This design was run with modified .lib files in place of the original ASAP7 PDK's. Gate delays, capacitances and power were changed (see the excerpt below), so these are not the results of the original ASAP7. The PDK's .lef, .gds and wire RC files are unchanged.

==> src/rtl/cpu_pkg.sv <==
// Shared types for the 16-bit CPU: opcodes, exec FSM states, exec output payload.
package cpu_pkg;

  localparam int unsigned DATA_W     = 16;
  localparam int unsigned REG_W      = 3;
  localparam int unsigned IMM_W      = 9;
  localparam int unsigned OP_W       = 4;
  localparam int unsigned MUL_CYCLES = 16;  // one shift-add per multiplier bit, so equals DATA_W

  typedef enum logic [OP_W-1:0] {
    OP_NOP   = 4'h0,
    OP_ADD   = 4'h1,
    OP_SUB   = 4'h2,
    OP_AND   = 4'h3,
    OP_OR    = 4'h4,
    OP_XOR   = 4'h5,
    OP_SHL   = 4'h6,
    OP_SHR   = 4'h7,
    OP_MUL   = 4'h8,
    OP_LI    = 4'h9,
    OP_ADDI6 = 4'hA,
    OP_LD    = 4'hB,
    OP_ST    = 4'hC,
    OP_ADDI  = 4'hE
  } op_e;

  typedef enum logic {
    S_IDLE = 1'b0,
    S_MUL  = 1'b1
  } state_e;

  typedef struct packed {
    logic              valid;
    logic [REG_W-1:0]  rd;
    logic [DATA_W-1:0] result;
    logic [DATA_W-1:0] wdata;
    logic              reg_we;
    logic              mem_rd;
    logic              mem_wr;
    logic              trap;
  } exec_out_t;

  // Sign-extend the 6-bit offset field
  function automatic logic [DATA_W-1:0] sext6(input logic [5:0] v);
    return {{(DATA_W-6){v[5]}}, v};
  endfunction

  // Sign-extend the full 9-bit immediate
  function automatic logic [DATA_W-1:0] sext9(input logic [IMM_W-1:0] v);
    return {{(DATA_W-IMM_W){v[IMM_W-1]}}, v};
  endfunction

endpackage

==> src/rtl/exec_mul_iter.sv <==
// Iterative shift-add multiplier: one step per cycle, low DATA_W bits of a*b.
module exec_mul_iter
  import cpu_pkg::*;
(
  input  logic              clk,
  input  logic              rst,
  input  logic              start,
  input  logic [DATA_W-1:0] a,
  input  logic [DATA_W-1:0] b,
  output logic              busy,
  output logic              done,
  output logic [DATA_W-1:0] product
);

  localparam int unsigned CNT_W = $clog2(MUL_CYCLES);

  logic [DATA_W-1:0] mcand_q;
  logic [DATA_W-1:0] mplier_q;
  logic [DATA_W-1:0] acc_q;
  logic [CNT_W-1:0]  cnt_q;

  // Operand latch on start, then one shift-add per cycle; done holds until next start
  always_ff @(posedge clk) begin
    if (rst) begin
      mcand_q  <= '0;
      mplier_q <= '0;
      acc_q    <= '0;
      cnt_q    <= '0;
      busy     <= 1'b0;
      done     <= 1'b0;
    end else if (start) begin
      mcand_q  <= a;
      mplier_q <= b;
      acc_q    <= '0;
      cnt_q    <= '0;
      busy     <= 1'b1;
      done     <= 1'b0;
    end else if (busy) begin
      if (mplier_q[0]) acc_q <= acc_q + mcand_q;
      mcand_q  <= mcand_q << 1;
      mplier_q <= mplier_q >> 1;
      cnt_q    <= cnt_q + CNT_W'(1);
      if (cnt_q == CNT_W'(MUL_CYCLES - 1)) begin
        busy <= 1'b0;
        done <= 1'b1;
      end
    end
  end

  assign product = acc_q;

endmodule

==> src/rtl/exec_stage.sv <==
// Execute stage: ALU / address generation with a registered valid/ready output.
// Optional iterative multiply is enabled by defining EXEC_MUL_EN; otherwise MUL traps.
module exec_stage
  import cpu_pkg::*;
(
  input  logic              clk,
  input  logic              rst,
  input  logic              in_valid,
  output logic              in_ready,
  input  logic [OP_W-1:0]   in_op,
  input  logic [REG_W-1:0]  in_rd,
  input  logic [DATA_W-1:0] in_a,
  input  logic [DATA_W-1:0] in_b,
  input  logic [IMM_W-1:0]  in_imm,
  output logic              out_valid,
  input  logic              out_ready,
  output logic [REG_W-1:0]  out_rd,
  output logic [DATA_W-1:0] out_result,
  output logic [DATA_W-1:0] out_wdata,
  output logic              out_reg_we,
  output logic              out_mem_rd,
  output logic              out_mem_wr,
  output logic              out_trap
);

  exec_out_t out_q;
  exec_out_t out_d;
  exec_out_t dec_c;
  op_e       op_c;
  logic      accept_c;

  assign op_c     = op_e'(in_op);
  assign accept_c = in_valid && in_ready;

  // Single-cycle result for the incoming instruction
  always_comb begin
    dec_c        = '0;
    dec_c.valid  = 1'b1;
    dec_c.rd     = in_rd;
    dec_c.reg_we = 1'b1;
    case (op_c)
      OP_NOP:   dec_c.reg_we = 1'b0;
      OP_ADD:   dec_c.result = in_a + in_b;
      OP_SUB:   dec_c.result = in_a - in_b;
      OP_AND:   dec_c.result = in_a & in_b;
      OP_OR:    dec_c.result = in_a | in_b;
      OP_XOR:   dec_c.result = in_a ^ in_b;
      OP_SHL:   dec_c.result = in_a << in_b[3:0];
      OP_SHR:   dec_c.result = in_a >> in_b[3:0];
      OP_LI:    dec_c.result = DATA_W'(in_imm);
      OP_ADDI6: dec_c.result = in_a + sext6(in_imm[5:0]);
      OP_LD: begin
        dec_c.result = in_a + sext6(in_imm[5:0]);
        dec_c.mem_rd = 1'b1;
      end
      OP_ST: begin
        dec_c.result = in_a + sext6(in_imm[5:0]);
        dec_c.wdata  = in_b;
        dec_c.reg_we = 1'b0;
        dec_c.mem_wr = 1'b1;
      end
      OP_ADDI:  dec_c.result = in_a + sext9(in_imm);
`ifdef EXEC_MUL_EN
      OP_MUL:   dec_c.result = '0;  // real result comes from the multiplier
`endif
      default: begin
        dec_c.trap   = 1'b1;
        dec_c.reg_we = 1'b0;
      end
    endcase
  end

`ifdef EXEC_MUL_EN
  state_e            state_q;
  state_e            state_d;
  logic [REG_W-1:0]  mul_rd_q;
  logic              mul_start_c;
  logic              mul_busy;
  logic              mul_done;
  logic [DATA_W-1:0] mul_prod;

  exec_mul_iter u_mul (
    .clk     (clk),
    .rst     (rst),
    .start   (mul_start_c),
    .a       (in_a),
    .b       (in_b),
    .busy    (mul_busy),
    .done    (mul_done),
    .product (mul_prod)
  );

  assign in_ready = (state_q == S_IDLE) && (!out_q.valid || out_ready);

  // Next state and output-register load
  always_comb begin
    state_d     = state_q;
    out_d       = out_q;
    out_d.valid = out_q.valid && !out_ready;
    mul_start_c = 1'b0;
    case (state_q)
      S_IDLE: begin
        if (accept_c) begin
          if (op_c == OP_MUL) begin
            mul_start_c = 1'b1;
            state_d     = S_MUL;
          end else begin
            out_d = dec_c;
          end
        end
      end
      S_MUL: begin
        // finished product waits only if the slot is still occupied
        if (mul_done && !mul_busy && (!out_q.valid || out_ready)) begin
          out_d        = '0;
          out_d.valid  = 1'b1;
          out_d.rd     = mul_rd_q;
          out_d.result = mul_prod;
          out_d.reg_we = 1'b1;
          state_d      = S_IDLE;
        end
      end
      default: state_d = S_IDLE;
    endcase
  end

  // FSM state and destination index of the multiply in flight
  always_ff @(posedge clk) begin
    if (rst) begin
      state_q  <= S_IDLE;
      mul_rd_q <= '0;
    end else begin
      state_q <= state_d;
      if (mul_start_c) mul_rd_q <= in_rd;
    end
  end
`else
  assign in_ready = !out_q.valid || out_ready;

  // Output-register load: new result or release of the consumed one
  always_comb begin
    out_d       = out_q;
    out_d.valid = out_q.valid && !out_ready;
    if (accept_c) out_d = dec_c;
  end
`endif

  // Output register toward writeback
  always_ff @(posedge clk) begin
    if (rst) out_q <= '0;
    else     out_q <= out_d;
  end

  assign out_valid  = out_q.valid;
  assign out_rd     = out_q.rd;
  assign out_result = out_q.result;
  assign out_wdata  = out_q.wdata;
  assign out_reg_we = out_q.reg_we;
  assign out_mem_rd = out_q.mem_rd;
  assign out_mem_wr = out_q.mem_wr;
  assign out_trap   = out_q.trap;

endmodule

==> config.mk <==
export PLATFORM = asap7
export DESIGN_NAME = exec_stage
export DESIGN_NICKNAME = d
export VERILOG_FILES = /design/src/rtl/cpu_pkg.sv /design/src/rtl/exec_mul_iter.sv /design/src/rtl/exec_stage.sv
export SDC_FILE = /design/constraint.sdc
export NUM_CORES = 1
export LEC_CHECK = 0
export BUFFER_PORTS_ARGS = -buffer_cell BUFx2_ASAP7_75t_R
export CORE_ASPECT_RATIO = 1.25
export CORE_MARGIN = 1
export CORE_UTILIZATION = 54
export CORNER = TC
export CTS_CLUSTER_DIAMETER = 20
export CTS_CLUSTER_SIZE = 40
export DETAILED_ROUTE_END_ITERATION = 6
export GPL_ROUTABILITY_DRIVEN = 0
export HOLD_SLACK_MARGIN = 8.0
export PLACE_DENSITY = 0.92
export SLEW_MARGIN = 20
export SYNTH_ARGS = -nofsm -noshare
export SYNTH_HDL_FRONTEND = slang
export SYNTH_SLANG_ARGS = --single-unit
export TC_NLDM_LIB_FILES = /design/modified/asap7sc7p5t_AO_RVT_TT_nldm_211120.lib /design/modified/asap7sc7p5t_INVBUF_RVT_TT_nldm_220122.lib /design/modified/asap7sc7p5t_OA_RVT_TT_nldm_211120.lib /design/modified/asap7sc7p5t_SIMPLE_RVT_TT_nldm_211120.lib /design/modified/asap7sc7p5t_SEQ_RVT_TT_nldm_220123.lib
==> constraint.sdc <==
# times in ps, capacitances in fF
create_clock -name clk -period 440 [get_ports clk]
set_input_delay 88 -clock clk [delete_from_list [all_inputs] [get_ports clk]]
set_output_delay 88 -clock clk [all_outputs]
set_load 3 [all_outputs]
==> asap7_excerpts/config.mk <==
# From asap7/config.mk (excerpt)
# The design's config.mk overrides what is set with ?=.
export DONT_USE_CELLS          = *x1p*_ASAP7* *xp*_ASAP7*
export DONT_USE_CELLS          += SDF* ICG*
export IO_PLACER_H             ?= M4
export IO_PLACER_V             ?= M5
export MIN_ROUTING_LAYER       ?= M2
export MIN_CLK_ROUTING_LAYER   ?= M4
export MAX_ROUTING_LAYER       ?= M7
==> asap7_excerpts/tech.lef <==
# From asap7/lef/asap7_tech_1x_201209.lef (excerpt)
LAYER M1
  TYPE ROUTING ;
  DIRECTION VERTICAL ;
  PITCH 0.036 ;
  WIDTH 0.018 ;
END M1
LAYER M2
  TYPE ROUTING ;
  DIRECTION HORIZONTAL ;
  WIDTH 0.018 ;
  PITCH 0.045 0.036 ;
END M2
LAYER M3
  TYPE ROUTING ;
  DIRECTION VERTICAL ;
  PITCH 0.036 ;
  WIDTH 0.018 ;
END M3
LAYER M4
  TYPE ROUTING ;
  DIRECTION HORIZONTAL ;
  PITCH 0.048 ;
  WIDTH 0.024 ;
END M4
LAYER M5
  TYPE ROUTING ;
  DIRECTION VERTICAL ;
  PITCH 0.048 ;
  WIDTH 0.024 ;
END M5
LAYER M6
  TYPE ROUTING ;
  DIRECTION HORIZONTAL ;
  PITCH 0.064 ;
  WIDTH 0.032 ;
END M6
LAYER M7
  TYPE ROUTING ;
  DIRECTION VERTICAL ;
  PITCH 0.064 ;
  WIDTH 0.032 ;
  TYPE ROUTING ;
  DIRECTION VERTICAL ;
END M7
# From asap7/lef/asap7sc7p5t_28_R_1x_220121a.lef (excerpt)
SITE asap7sc7p5t
  CLASS CORE ;
  SIZE 0.054 BY 0.270 ;
END asap7sc7p5t
==> asap7_excerpts/setRC.tcl <==
# From asap7/setRC.tcl (excerpt)
# kohm/um and fF/um, for estimates until the routed wires are extracted.
set_layer_rc -layer M2 -resistance 4.62311E-02 -capacitance 1.84542E-01
set_layer_rc -layer M3 -resistance 3.63251E-02 -capacitance 1.53955E-01
set_layer_rc -layer M4 -resistance 2.03083E-02 -capacitance 1.89434E-01
set_layer_rc -layer M5 -resistance 1.93005E-02 -capacitance 1.71593E-01
set_layer_rc -layer M6 -resistance 1.18619E-02 -capacitance 1.76146E-01
set_layer_rc -layer M7 -resistance 1.25311E-02 -capacitance 1.47030E-01
set_wire_rc -signal -resistance 3.23151E-02 -capacitance 1.73323E-01
set_wire_rc -clock -resistance 5.13971E-02 -capacitance 1.44549E-01
==> asap7_excerpts/modified/cells.lib <==
/* Modified .lib (not the original ASAP7 values) */
/* Excerpt of the modified library that the flow read. Cells: for some kinds of gate, the type with
   the most total area after synthesis (run 1). Some cells of the worst setup path after synthesis
   (run 1) are included. Delay tables are given for some arcs of that path, cut to the rows and
   columns near its slews and loads. Where several tables fit an arc's edges, the slowest sets its
   delay; tables that set no delay on this path are left out. The other tables are samples, cut to
   their first index points. All files have the units and conditions of the first. Other cells,
   attributes and tables are omitted. */
/* /design/modified/asap7sc7p5t_AO_RVT_TT_nldm_211120.lib (modified) */
library (asap7sc7p5t_AO_RVT_TT_nldm_211120) {
  delay_model : table_lookup;
  capacitive_load_unit (1,ff);
  leakage_power_unit : "1pW";
  time_unit : "1ps";
  voltage_unit : "1V";
  nom_voltage : 0.7;
  lu_table_template (delay_template_7x7_x1) {
    variable_1 : input_net_transition;
    variable_2 : total_output_net_capacitance;
  }
  power_lut_template (power_template_7x7_x1) {
    variable_1 : input_transition_time;
    variable_2 : total_output_net_capacitance;
  }
  cell (AO21x1_ASAP7_75t_R) {
    area : 0.08748;
    leakage_power () {
      value : 53.3865;
    }
    pin (Y) {
      direction : output;
      function : "(A1 * A2) + (B)";
      max_capacitance : 46.08;
      internal_power () {
        related_pin : "B";
        when : "(!A1 * !A2)";
        rise_power (power_template_7x7_x1) {
          index_1 ("5, 10, 20");
          index_2 ("0.72, 1.44, 2.88");
          values ( \
            "0.174855, 0.181868, 0.18761", \
            "0.167658, 0.174275, 0.180228", \
            "0.160606, 0.166183, 0.173695" \
          );
        }
      }
    }
    pin (A1) {
      direction : input;
      capacitance : 0.711712;
    }
    pin (A2) {
      direction : input;
      capacitance : 0.729626;
    }
    pin (B) {
      direction : input;
      capacitance : 0.730543;
    }
  }
  cell (AO221x1_ASAP7_75t_R) {
    area : 0.1458;
    pin (Y) {
      direction : output;
      function : "(A1 * A2) + (B1 * B2) + (C)";
      max_capacitance : 46.08;
      timing () {
        related_pin : "A1";
        timing_sense : positive_unate;
        timing_type : combinational;
        when : "(A2 * !B1 * !B2 * !C)";
        cell_rise (delay_template_7x7_x1) {
          index_1 ("20, 40, 80, 160");
          index_2 ("1.44, 2.88");
          values ( \
            "32.1196, 38.0975", \
            "38.0079, 43.9859", \
            "47.0168, 53.0148", \
            "59.3824, 65.649" \
          );
        }
      }
    }
    pin (A1) {
      direction : input;
      capacitance : 0.604045;
    }
    pin (A2) {
      direction : input;
      capacitance : 0.560136;
    }
    pin (B1) {
      direction : input;
      capacitance : 0.66283;
    }
    pin (B2) {
      direction : input;
      capacitance : 0.620741;
    }
    pin (C) {
      direction : input;
      capacitance : 0.616522;
    }
  }
}
/* /design/modified/asap7sc7p5t_INVBUF_RVT_TT_nldm_220122.lib (modified) */
library (asap7sc7p5t_INVBUF_RVT_TT_nldm_211120) {
  lu_table_template (delay_template_7x7_x1) {
    variable_1 : input_net_transition;
    variable_2 : total_output_net_capacitance;
  }
  power_lut_template (power_template_7x7_x1) {
    variable_1 : input_transition_time;
    variable_2 : total_output_net_capacitance;
  }
  cell (BUFx2_ASAP7_75t_R) {
    area : 0.0729;
    leakage_power () {
      value : 75.0343;
    }
    pin (Y) {
      direction : output;
      function : "A";
      max_capacitance : 92.16;
      internal_power () {
        related_pin : "A";
        rise_power (power_template_7x7_x1) {
          index_1 ("5, 10, 20");
          index_2 ("1.44, 2.88");
          values ( \
            "0.168579, 0.176641", \
            "0.165044, 0.172436", \
            "0.157684, 0.162403" \
          );
        }
      }
    }
    pin (A) {
      direction : input;
      capacitance : 0.678534;
    }
  }
  cell (BUFx3_ASAP7_75t_R) {
    area : 0.08748;
    pin (Y) {
      direction : output;
      function : "A";
      max_capacitance : 92.16;
      timing () {
        related_pin : "A";
        timing_sense : positive_unate;
        timing_type : combinational;
        cell_rise (delay_template_7x7_x1) {
          index_1 ("5, 10");
          index_2 ("2.88, 5.76, 11.52, 23.04");
          values ( \
            "16.3236, 20.2072, 27.453, 41.5957", \
            "17.9429, 21.8241, 29.0781, 43.2107" \
          );
        }
      }
    }
    pin (A) {
      direction : input;
      capacitance : 0.799579;
    }
  }
  cell (INVx1_ASAP7_75t_R) {
    area : 0.04374;
    leakage_power () {
      value : 22.5099;
    }
    pin (Y) {
      direction : output;
      function : "!A";
      max_capacitance : 46.08;
      timing () {
        related_pin : "A";
        timing_sense : negative_unate;
        timing_type : combinational;
        cell_rise (delay_template_7x7_x1) {
          index_1 ("5, 10, 20");
          index_2 ("0.72, 1.44");
          values ( \
            "3.45357, 4.92063", \
            "4.34968, 5.80795", \
            "5.7966, 7.6343" \
          );
        }
      }
    }
    pin (A) {
      direction : input;
      capacitance : 0.576533;
    }
  }
}
/* /design/modified/asap7sc7p5t_OA_RVT_TT_nldm_211120.lib (modified) */
library (asap7sc7p5t_OA_RVT_TT_nldm_211120) {
  lu_table_template (delay_template_7x7_x1) {
    variable_1 : input_net_transition;
    variable_2 : total_output_net_capacitance;
  }
  cell (OA211x2_ASAP7_75t_R) {
    area : 0.11664;
    leakage_power () {
      value : 88.7298;
    }
    pin (Y) {
      direction : output;
      function : "(A1 * B * C) + (A2 * B * C)";
      max_capacitance : 92.16;
      timing () {
        related_pin : "A1";
        timing_sense : positive_unate;
        timing_type : combinational;
        cell_rise (delay_template_7x7_x1) {
          index_1 ("5, 10");
          index_2 ("1.44, 2.88, 5.76");
          values ( \
            "12.7641, 14.7955, 18.187", \
            "13.4478, 15.4816, 18.8692" \
          );
        }
      }
    }
    pin (A1) {
      direction : input;
      capacitance : 0.449045;
    }
    pin (A2) {
      direction : input;
      capacitance : 0.475555;
    }
    pin (B) {
      direction : input;
      capacitance : 0.362307;
    }
    pin (C) {
      direction : input;
      capacitance : 0.372098;
    }
  }
}
/* /design/modified/asap7sc7p5t_SIMPLE_RVT_TT_nldm_211120.lib (modified) */
library (asap7sc7p5t_SIMPLE_RVT_TT_nldm_211120) {
  lu_table_template (delay_template_7x7_x1) {
    variable_1 : input_net_transition;
    variable_2 : total_output_net_capacitance;
  }
  cell (AND2x2_ASAP7_75t_R) {
    area : 0.08748;
    leakage_power () {
      value : 136.305;
    }
    pin (Y) {
      direction : output;
      function : "(A * B)";
      max_capacitance : 92.16;
    }
    pin (A) {
      direction : input;
      capacitance : 0.449493;
    }
    pin (B) {
      direction : input;
      capacitance : 0.489479;
    }
  }
  cell (AND2x4_ASAP7_75t_R) {
    area : 0.1458;
    pin (Y) {
      direction : output;
      function : "(A * B)";
      max_capacitance : 184.32;
      timing () {
        related_pin : "A";
        timing_sense : positive_unate;
        timing_type : combinational;
        cell_fall (delay_template_7x7_x1) {
          index_1 ("10, 20, 40");
          index_2 ("2.88, 5.76");
          values ( \
            "17.2516, 19.7838", \
            "20.2945, 22.841", \
            "25.7854, 28.33" \
          );
        }
      }
    }
    pin (A) {
      direction : input;
      capacitance : 0.951223;
    }
    pin (B) {
      direction : input;
      capacitance : 0.917368;
    }
  }
  cell (MAJx2_ASAP7_75t_R) {
    area : 0.13122;
    leakage_power () {
      value : 133.716;
    }
    pin (Y) {
      direction : output;
      function : "(A * B) + (A * C) + (B * C)";
      max_capacitance : 92.16;
      timing () {
        related_pin : "A";
        timing_sense : positive_unate;
        timing_type : combinational;
        cell_rise (delay_template_7x7_x1) {
          index_1 ("5, 10");
          index_2 ("1.44, 2.88, 5.76");
          values ( \
            "13.302, 15.6624, 19.6701", \
            "14.2074, 16.5631, 20.5707" \
          );
        }
      }
    }
    pin (A) {
      direction : input;
      capacitance : 0.663356;
    }
    pin (B) {
      direction : input;
      capacitance : 1.25176;
    }
    pin (C) {
      direction : input;
      capacitance : 1.0645;
    }
  }
  cell (NAND2x1_ASAP7_75t_R) {
    area : 0.08748;
    leakage_power () {
      value : 61.1278;
    }
    pin (Y) {
      direction : output;
      function : "(!A) + (!B)";
      max_capacitance : 46.08;
    }
    pin (A) {
      direction : input;
      capacitance : 1.16842;
    }
    pin (B) {
      direction : input;
      capacitance : 1.16859;
    }
  }
  cell (NAND3x1_ASAP7_75t_R) {
    area : 0.16038;
    pin (Y) {
      direction : output;
      function : "(!A) + (!B) + (!C)";
      max_capacitance : 46.08;
      timing () {
        related_pin : "B";
        timing_sense : negative_unate;
        timing_type : combinational;
        cell_rise (delay_template_7x7_x1) {
          index_1 ("10, 20");
          index_2 ("0.72, 1.44");
          values ( \
            "9.4875, 11.555", \
            "11.928, 14.006" \
          );
        }
      }
    }
    pin (A) {
      direction : input;
      capacitance : 1.52642;
    }
    pin (B) {
      direction : input;
      capacitance : 1.48719;
    }
    pin (C) {
      direction : input;
      capacitance : 1.42544;
    }
  }
  cell (NOR2x1_ASAP7_75t_R) {
    area : 0.08748;
    leakage_power () {
      value : 73.0359;
    }
    pin (Y) {
      direction : output;
      function : "(!A * !B)";
      max_capacitance : 46.08;
      timing () {
        related_pin : "B";
        timing_sense : negative_unate;
        timing_type : combinational;
        cell_fall (delay_template_7x7_x1) {
          index_1 ("20, 40");
          index_2 ("0.72, 1.44");
          values ( \
            "7.47654, 9.49382", \
            "9.77811, 12.5276" \
          );
        }
      }
    }
    pin (A) {
      direction : input;
      capacitance : 1.26171;
    }
    pin (B) {
      direction : input;
      capacitance : 1.28165;
    }
  }
  cell (OR3x1_ASAP7_75t_R) {
    area : 0.08748;
    leakage_power () {
      value : 79.0292;
    }
    pin (Y) {
      direction : output;
      function : "(A) + (B) + (C)";
      max_capacitance : 46.08;
    }
    pin (A) {
      direction : input;
      capacitance : 0.615169;
    }
    pin (B) {
      direction : input;
      capacitance : 0.575184;
    }
    pin (C) {
      direction : input;
      capacitance : 0.575482;
    }
  }
  cell (OR5x1_ASAP7_75t_R) {
    area : 0.11664;
    pin (Y) {
      direction : output;
      function : "(A) + (B) + (C) + (D) + (E)";
      max_capacitance : 46.08;
      timing () {
        related_pin : "E";
        timing_sense : positive_unate;
        timing_type : combinational;
        cell_fall (delay_template_7x7_x1) {
          index_1 ("5, 10, 20");
          index_2 ("0.72, 1.44, 2.88");
          values ( \
            "40.8854, 44.9872, 51.5068", \
            "41.8771, 45.9459, 52.5032", \
            "43.5733, 47.6468, 54.1987" \
          );
        }
      }
    }
    pin (A) {
      direction : input;
      capacitance : 0.537327;
    }
    pin (B) {
      direction : input;
      capacitance : 0.488454;
    }
    pin (C) {
      direction : input;
      capacitance : 0.486726;
    }
    pin (D) {
      direction : input;
      capacitance : 0.487381;
    }
    pin (E) {
      direction : input;
      capacitance : 0.526182;
    }
  }
  cell (XNOR2x2_ASAP7_75t_R) {
    area : 0.16038;
    leakage_power () {
      value : 132.461;
    }
    pin (Y) {
      direction : output;
      function : "(A * B) + (!A * !B)";
      max_capacitance : 92.16;
      timing () {
        related_pin : "B";
        timing_sense : negative_unate;
        timing_type : combinational;
        when : "!A";
        cell_fall (delay_template_7x7_x1) {
          index_1 ("20, 40");
          index_2 ("2.88, 5.76");
          values ( \
            "27.6428, 31.5623", \
            "30.2292, 34.1456" \
          );
        }
      }
    }
    pin (A) {
      direction : input;
      capacitance : 1.02129;
    }
    pin (B) {
      direction : input;
      capacitance : 0.987365;
    }
  }
}
/* /design/modified/asap7sc7p5t_SEQ_RVT_TT_nldm_220123.lib (modified) */
library (asap7sc7p5t_SEQ_RVT_TT_nldm_220123) {
  lu_table_template (delay_template_7x7) {
    variable_1 : input_net_transition;
    variable_2 : total_output_net_capacitance;
  }
  power_lut_template (passive_power_template_7x1) {
    variable_1 : input_transition_time;
  }
  cell (DFFHQNx1_ASAP7_75t_R) {
    area : 0.2916;
    leakage_power () {
      value : 144.734;
    }
    pin (QN) {
      direction : output;
      function : "IQN";
      max_capacitance : 46.08;
      timing () {
        related_pin : "CLK";
        timing_sense : non_unate;
        timing_type : rising_edge;
        cell_rise (delay_template_7x7) {
          index_1 ("5, 10, 20");
          index_2 ("0.72, 1.44, 2.88");
          values ( \
            "37.9773, 41.9244, 48.3529", \
            "39.3752, 43.3267, 49.7565", \
            "42.0144, 45.967, 52.3961" \
          );
        }
      }
    }
    pin (CLK) {
      direction : input;
      capacitance : 0.484231;
      internal_power () {
        when : "(!D * !QN)";
        fall_power (passive_power_template_7x1) {
          index_1 ("5, 10, 20");
          values ( \
            "0.52793, 0.524773, 0.519346" \
          );
        }
      }
    }
    pin (D) {
      direction : input;
      capacitance : 0.569998;
    }
    ff (IQN,IQNN) {
      clocked_on : "CLK";
      next_state : "!D";
    }
  }
}
Results with the modified .lib:
# Cells and area after synthesis (run 1), for the excerpt's cell types
# synth_cells_by_type
lib_cell	count	area_um2
DFFHQNx1	40	11.664
AO21x1	80	6.998
BUFx2	72	5.249
AND2x2	54	4.724
OA211x2	35	4.082
INVx1	88	3.849
NOR2x1	43	3.762
OR3x1	35	3.062
XNOR2x2	19	3.047
NAND2x1	32	2.799
AO221x1	15	2.187
MAJx2	7	0.919
NAND3x1	4	0.642
BUFx3	6	0.525
OR5x1	4	0.467
AND2x4	1	0.146
types not in the excerpt (25)	280	32.193
all cells	815	86.314

# Cell delays on the worst setup path before layout (run 1)
# Ideal clock, no wire load.
# synth_launch
path_type	input -> register
port_arrival_ps	88.0
# synth_arcs
lib_cell	arc	edge_in_out	input_transition_ps	fanout	load_cap_fF	cell_delay_ps	out_arrival_ps
BUFx3	A->Y	rise->rise	0.0	10	7.23	20.4	108.4
BUFx2	A->Y	rise->rise	23.2	10	6.12	30.5	138.9
NOR2x1	B->Y	rise->fall	28.1	1	0.59	8.0	146.9
AO32x1	A3->Y	fall->fall	8.3	1	1.13	30.5	177.4
AOI221x1	B1->Y	fall->rise	13.6	7	4.66	35.7	213.1
AO221x1	A1->Y	rise->rise	64.5	3	2.72	48.9	261.9
XNOR2x2	B->Y	rise->fall	28.7	5	4.37	30.8	292.7
AND2x4	A->Y	fall->fall	14.3	5	4.75	20.2	312.9
AO21x2	A1->Y	fall->fall	10.5	4	3.61	28.6	341.6
AO32x1	B1->Y	fall->fall	17.2	2	1.78	33.9	375.5
OR5x1	E->Y	fall->fall	17.4	1	1.42	47.1	422.6
NAND3x1	B->Y	fall->rise	19.4	1	0.57	11.3	433.9
# synth_path_end
arrival_time_ps	433.9
t_required_ps	423.4
path_slack_ps	-10.6

Results with the modified .lib:
==> flow_summary.yaml, run 1 <==
routing:
  drcViolationCount: 0
  drt_iter0_drc: 312
  drt_first_pass_iters: 4
  drt-total-wl_um: 2310
  vias_per_cell: 8.17
  ant_nets: 0
  num_vias: 8280
  wl_per_cell_um: 2.28
sta:
  finClkSkew_ps: 1.70
  tightest_slew_ps: 149
  period_needed_ps: 401
  hold_slack_ps: 46.4
  post-route-period-util: 0.911
  final_hold_viol_count: 0
  relSlewSlack: 0.535
  timing.setup.tns_ps: 0
  finalSetupViolCount: 0
  rsz0062_at_grt: "false"
  fin_ws_ps: 39.3
  fmax_mhz: 2500
  drv_slew: 0
synth:
  synth-async-reset-ratio: 0
  synth_seq_cells: 40
  synth_nets: 868
  synth_warnings: 1
  syn_area_per_cell_um2: 0.106
  seq_area_frac_synth: 0.135
  ys.flop_type: "DFFHQNx1"
  syn-cell-area_um2: 86.3
  synth_cell_types: 41
  synth_cells: 815
power:
  power_leakage_nw: 51.5
  p_per_area_nw_per_um2: 4700
  irDropWorstVdd_mv: 3.94
  total_power_uw: 459
clocking:
  cts_root_buf: "BUFx4"
  postCtsSetupRepairBufs: 0
  cts_resized: 0
  cts.sinks: 40
  cts-hold-fix-buffers: 0
  cts_tree: "done"
  htreeDepth: 2
  path_clk_slew_ps: 22
  cts_buffer_depth: 2
  clk_latency_ps: 52
  numCtsBuffers: 5
floorplanning:
  die_y_um: 16.1
  die_width_um: 13.3
  core-area_um2: 158
  die_area_um2: 215
  ioPinCount: 93
  row_count: 52
  start_util: 0.547
layout:
  drive_gt1_frac: 0.408
  final_util: 0.619
  final_cell_mix: "BUFx2 (92), INVx1 (88), AO21x1 (80)"
  fillCellCount: 802
  antenna_cells: 0
  nets: 963
  multi_input_area_um2: 64.7
  layout_commonest_cell: "BUFx2"
  instances_no_fill: 1014
  area_growth_pct: 13.0
  seqCellArea_um2: 11.7
  design_area_um2: 97.6
worst_setup_path:
  crit_fanout: 9
  cp-end-kind: "register"
  cp-start-kind: "input pin"
  required_ps: 482
  arrival_ps: 443
  crit_type: "in -> reg"
  r2r_cells: 6
min_path:
  min_path_type: "reg -> reg"
  hold-path-cell-count: 2
placement:
  numPlacedInstances: 1007
  dp_slack_ps: -14.8
  io_buffers: 92
  hpwl_um: 1870
  place_area_um2: 96.8
grt:
  grt_usage: 0.127
  grt_start_max_net_pins: 52
  use_m4: 0.0288
  grt.busiest_layer: "M3"
  grt_overflow: 0
  grt_use_m3: 0.287
  grt_pass1_wl_um: 3580
  grt_pass1_vias: 7475
  m2_usage: 0.244
outcome:
  outcome: "complete, no violations"
job:
  max_cap_viol_count: 0
==> flip-flops by register name, summed over array words and instances (netlist names) <==
register    flops
out_valid       1
out_trap        1
out_result     16
out_rd          3
out_reg_we      1
out_mem_wr      1
out_mem_rd      1
out_wdata      16
==> layout make-up <==
type,instances,share of cell area
Tap cell,104,0.0311
Inverter,88,0.0395
Clock inverter,1,0.000897
Clock buffer,6,0.00673
Timing Repair Buffer,168,0.139
Sequential cell,40,0.120
Multi-Input combinational cell,607,0.664
==> synth_stat cells, types with 29 or more instances <==
library cell,count,area share
AND2x2,54,0.055
AND3x1,49,0.050
OA211x2,35,0.047
DFFHQNx1,40,0.14
BUFx2,72,0.061
INVx1,88,0.045
NOR2x1,43,0.044
OA21x2,30,0.035
OR4x1,29,0.034
NAND2x1,32,0.032
OR3x1,35,0.035
AO21x1,80,0.081
==> metal layers <==
| metal | wire, um | vias to the layer above | share of wire |
|---|---|---|---|
| M1 | - | 3114 | - |
| M2 | 659 | 4271 | 0.29 |
| M3 | 1210 | 764 | 0.53 |
| M4 | 295 | 131 | 0.13 |
| M5 | 140 | 0 | 0.061 |
| M6 | 0 | 0 | 0 |
| M7 | 0 | - | 0 |
==> final timing paths <==
path                         end  slack, ps           from
setup / recovery  out_result[15]         39        in_b[0]
hold / removal     out_result[2]         46  out_result[2]
setup reg to reg   out_result[8]        202      out_valid
hold reg to reg    out_result[2]         46  out_result[2]
==> critical path, stage by stage <==
cell and delay (ps):
BUFx2 27, OR2x2 26, AND5x1 16, OR4x1 40
AND2x2 21, OR5x1 47, AO32x1 38, AO32x1 40
AO32x1 40, OR5x1 46, NAND3x1 10
==> power by group <==
part	leakage [nW]	internal (mW)	switching (mW)
Clock	0.486	0.0269	0.0374
Combinational	45.3	0.148	0.138
Sequential	5.62	0.106	0.00211
Total	51.5	0.281	0.178
==> kinds of logic (layout without fill, tap and decap cells) <==
kind of cell,after synthesis,count (layout),synth area share
and+or+nand+nor,296,296,0.316
AOI/OAI and AO/OA,280,280,0.378
buffers and inverters,168,263,0.115
DFF,40,40,0.135
xor gates and xnor gates,23,23,0.0427
adders and majority gates,8,8,0.0130
Note: power is estimated with default switching activity, not from simulation.
==> inputs of run 2 (changes only) <==
- CORE_UTILIZATION: 54 -> 45
- PLACE_DENSITY: 0.92 -> 0.81
Results with the modified .lib:
==> run 2 against run 1 <==
Against the previous run:
- routed wire length grew 2.5%
- maximum frequency grew 1.3%
- clock power grew 0.9%
- via count shrank 2.6%
- die area grew 17%
- critical path depth grew 1
- core utilization shrank 10 points
- critical path type unchanged
- critical endpoint unchanged
- largest power group unchanged
==> flow_summary.yaml, run 2 (synthesized netlist as in run 1, its figures left out) <==
grt:
  grt_pass1_wl_um: 3620
  grt_overflow: 0
  grt_start_max_net_pins: 52
  grt_pass1_vias: 7380
  grt_usage: 0.111
worst_setup_path:
  cp-start-kind: "input pin"
  cp-end-kind: "register"
  arrival_ps: 439
  rr_endpoint: "out_wdata[11]"
  crit_type: "in -> reg"
  rrSetupSlack_ps: 199
  required_ps: 483
  r2r-start: "out_valid"
  r2r_cells: 5
  crit_fanout: 7
layout:
  design_area_um2: 98.2
  area_growth_pct: 13.7
  drive_gt1_frac: 0.410
  final_util: 0.518
  instances_no_fill: 1027
  layout_commonest_cell: "BUFx2"
  nets: 966
  antenna_cells: 0
  final_cell_mix: "BUFx2 (92), INVx1 (88), AO21x1 (80)"
  fillCellCount: 1045
sta:
  fmax_mhz: 2530
  timing.setup.tns_ps: 0
  tightest_slew_ps: 149
  finClkSkew_ps: 2.98
  hold_slack_ps: 46.2
  rsz0062_at_grt: "false"
  finalSetupViolCount: 0
  fin_ws_ps: 44.3
  period_needed_ps: 396
  relSlewSlack: 0.534
  drv_slew: 0
  post-route-period-util: 0.899
  final_hold_viol_count: 0
floorplanning:
  die_width_um: 14.4
  die_y_um: 17.5
  start_util: 0.456
  die_area_um2: 252
  row_count: 57
  core-area_um2: 189
  ioPinCount: 93
clocking:
  htreeDepth: 2
  clk_latency_ps: 53
  cts_root_buf: "BUFx4"
  cts-hold-fix-buffers: 0
  postCtsSetupRepairBufs: 0
  cts_tree: "done"
  numCtsBuffers: 5
  cts_resized: 0
  path_clk_slew_ps: 22
  cts_buffer_depth: 2
  cts.sinks: 40
routing:
  drt-total-wl_um: 2370
  drt_iter0_drc: 343
  route.m3.wl_um: 1260
  dr_wl_m4_um: 251
  drt-m2-wl_um: 751
  num_vias: 8067
  drcViolationCount: 0
  wl_per_cell_um: 2.30
  drt_first_pass_iters: 6
  vias_per_cell: 7.85
  ant_nets: 0
placement:
  numPlacedInstances: 1020
  io_buffers: 92
  place_area_um2: 97.4
  hpwl_um: 1930
  dp_slack_ps: -9.89
min_path:
  hold_end: "out_result[6]"
  worstHoldStart: "out_result[6]"
  hold-path-cell-count: 2
  min_path_type: "reg -> reg"
power:
  total_power_uw: 462
  irDropWorstVdd_mv: 1.58
  p_per_area_nw_per_um2: 4710
  power_leakage_nw: 51.7
outcome:
  outcome: "complete, no violations"
job:
  max_cap_viol_count: 0
[run 2: cell types whose count changed in the layout (fill, tap and decap cells not counted), sizes merged]
cell and change:
BUF +3
[run 2: power breakdown]
part	switching, mW	internal (mW)
sequential	0.00204	0.106
combinational	0.139	0.149
clock	0.0381	0.0269
total	0.180	0.282
[run 2: layer usage]
| layer | track usage | vias up | share of wire |
|---|---|---|---|
| M3 | 0.254 | 609 | 0.53 |
| M2 | 0.227 | 4242 | 0.32 |
| M5 | 0.0326 | 0 | 0.044 |
| M6 | 0 | 0 | 0 |
| M4 | 0.0181 | 95 | 0.11 |
| M7 | 0 | - | 0 |
| M1 | - | 3121 | - |
[run 2: cell type report]
| class | instances | area [um^2] | share of cell area |
|---|---|---|---|
| Multi-Input combinational cell | 607 | 64.7 | 0.659 |
| Timing Repair Buffer | 171 | 13.9 | 0.141 |
| Sequential cell | 40 | 11.7 | 0.119 |
| Inverter | 88 | 3.85 | 0.0392 |
| Tap cell | 114 | 3.32 | 0.0339 |
| Clock buffer | 6 | 0.656 | 0.00668 |
| Clock inverter | 1 | 0.0875 | 0.000891 |
[run 2: worst max path at each step]
stage / start / depth (start not counted) / to / slack, ps
6_report: in_op[1] / 12 / out_result[15] / 44
5_1_grt: in_op[1] / 12 / out_result[15] / 40
4_1_cts: in_op[1] / 12 / out_result[15] / 50
3_5_place_dp: in_op[1] / 12 / out_result[15] / -10
3_3_place_gp: in_op[1] / 12 / out_result[15] / -4
2_1_floorplan: in_b[2] / 13 / out_result[15] / 0.5
[run 2: critical path, stage by stage]
cell and delay [ps]:
BUFx2 23, BUFx3 22, XOR2x2 24, AO21x1 26, NAND2x1 11, OA211x2 17, OR5x1 48, AO32x1 37
AO32x1 40, AO32x1 40, OR5x1 47, NAND3x1 12
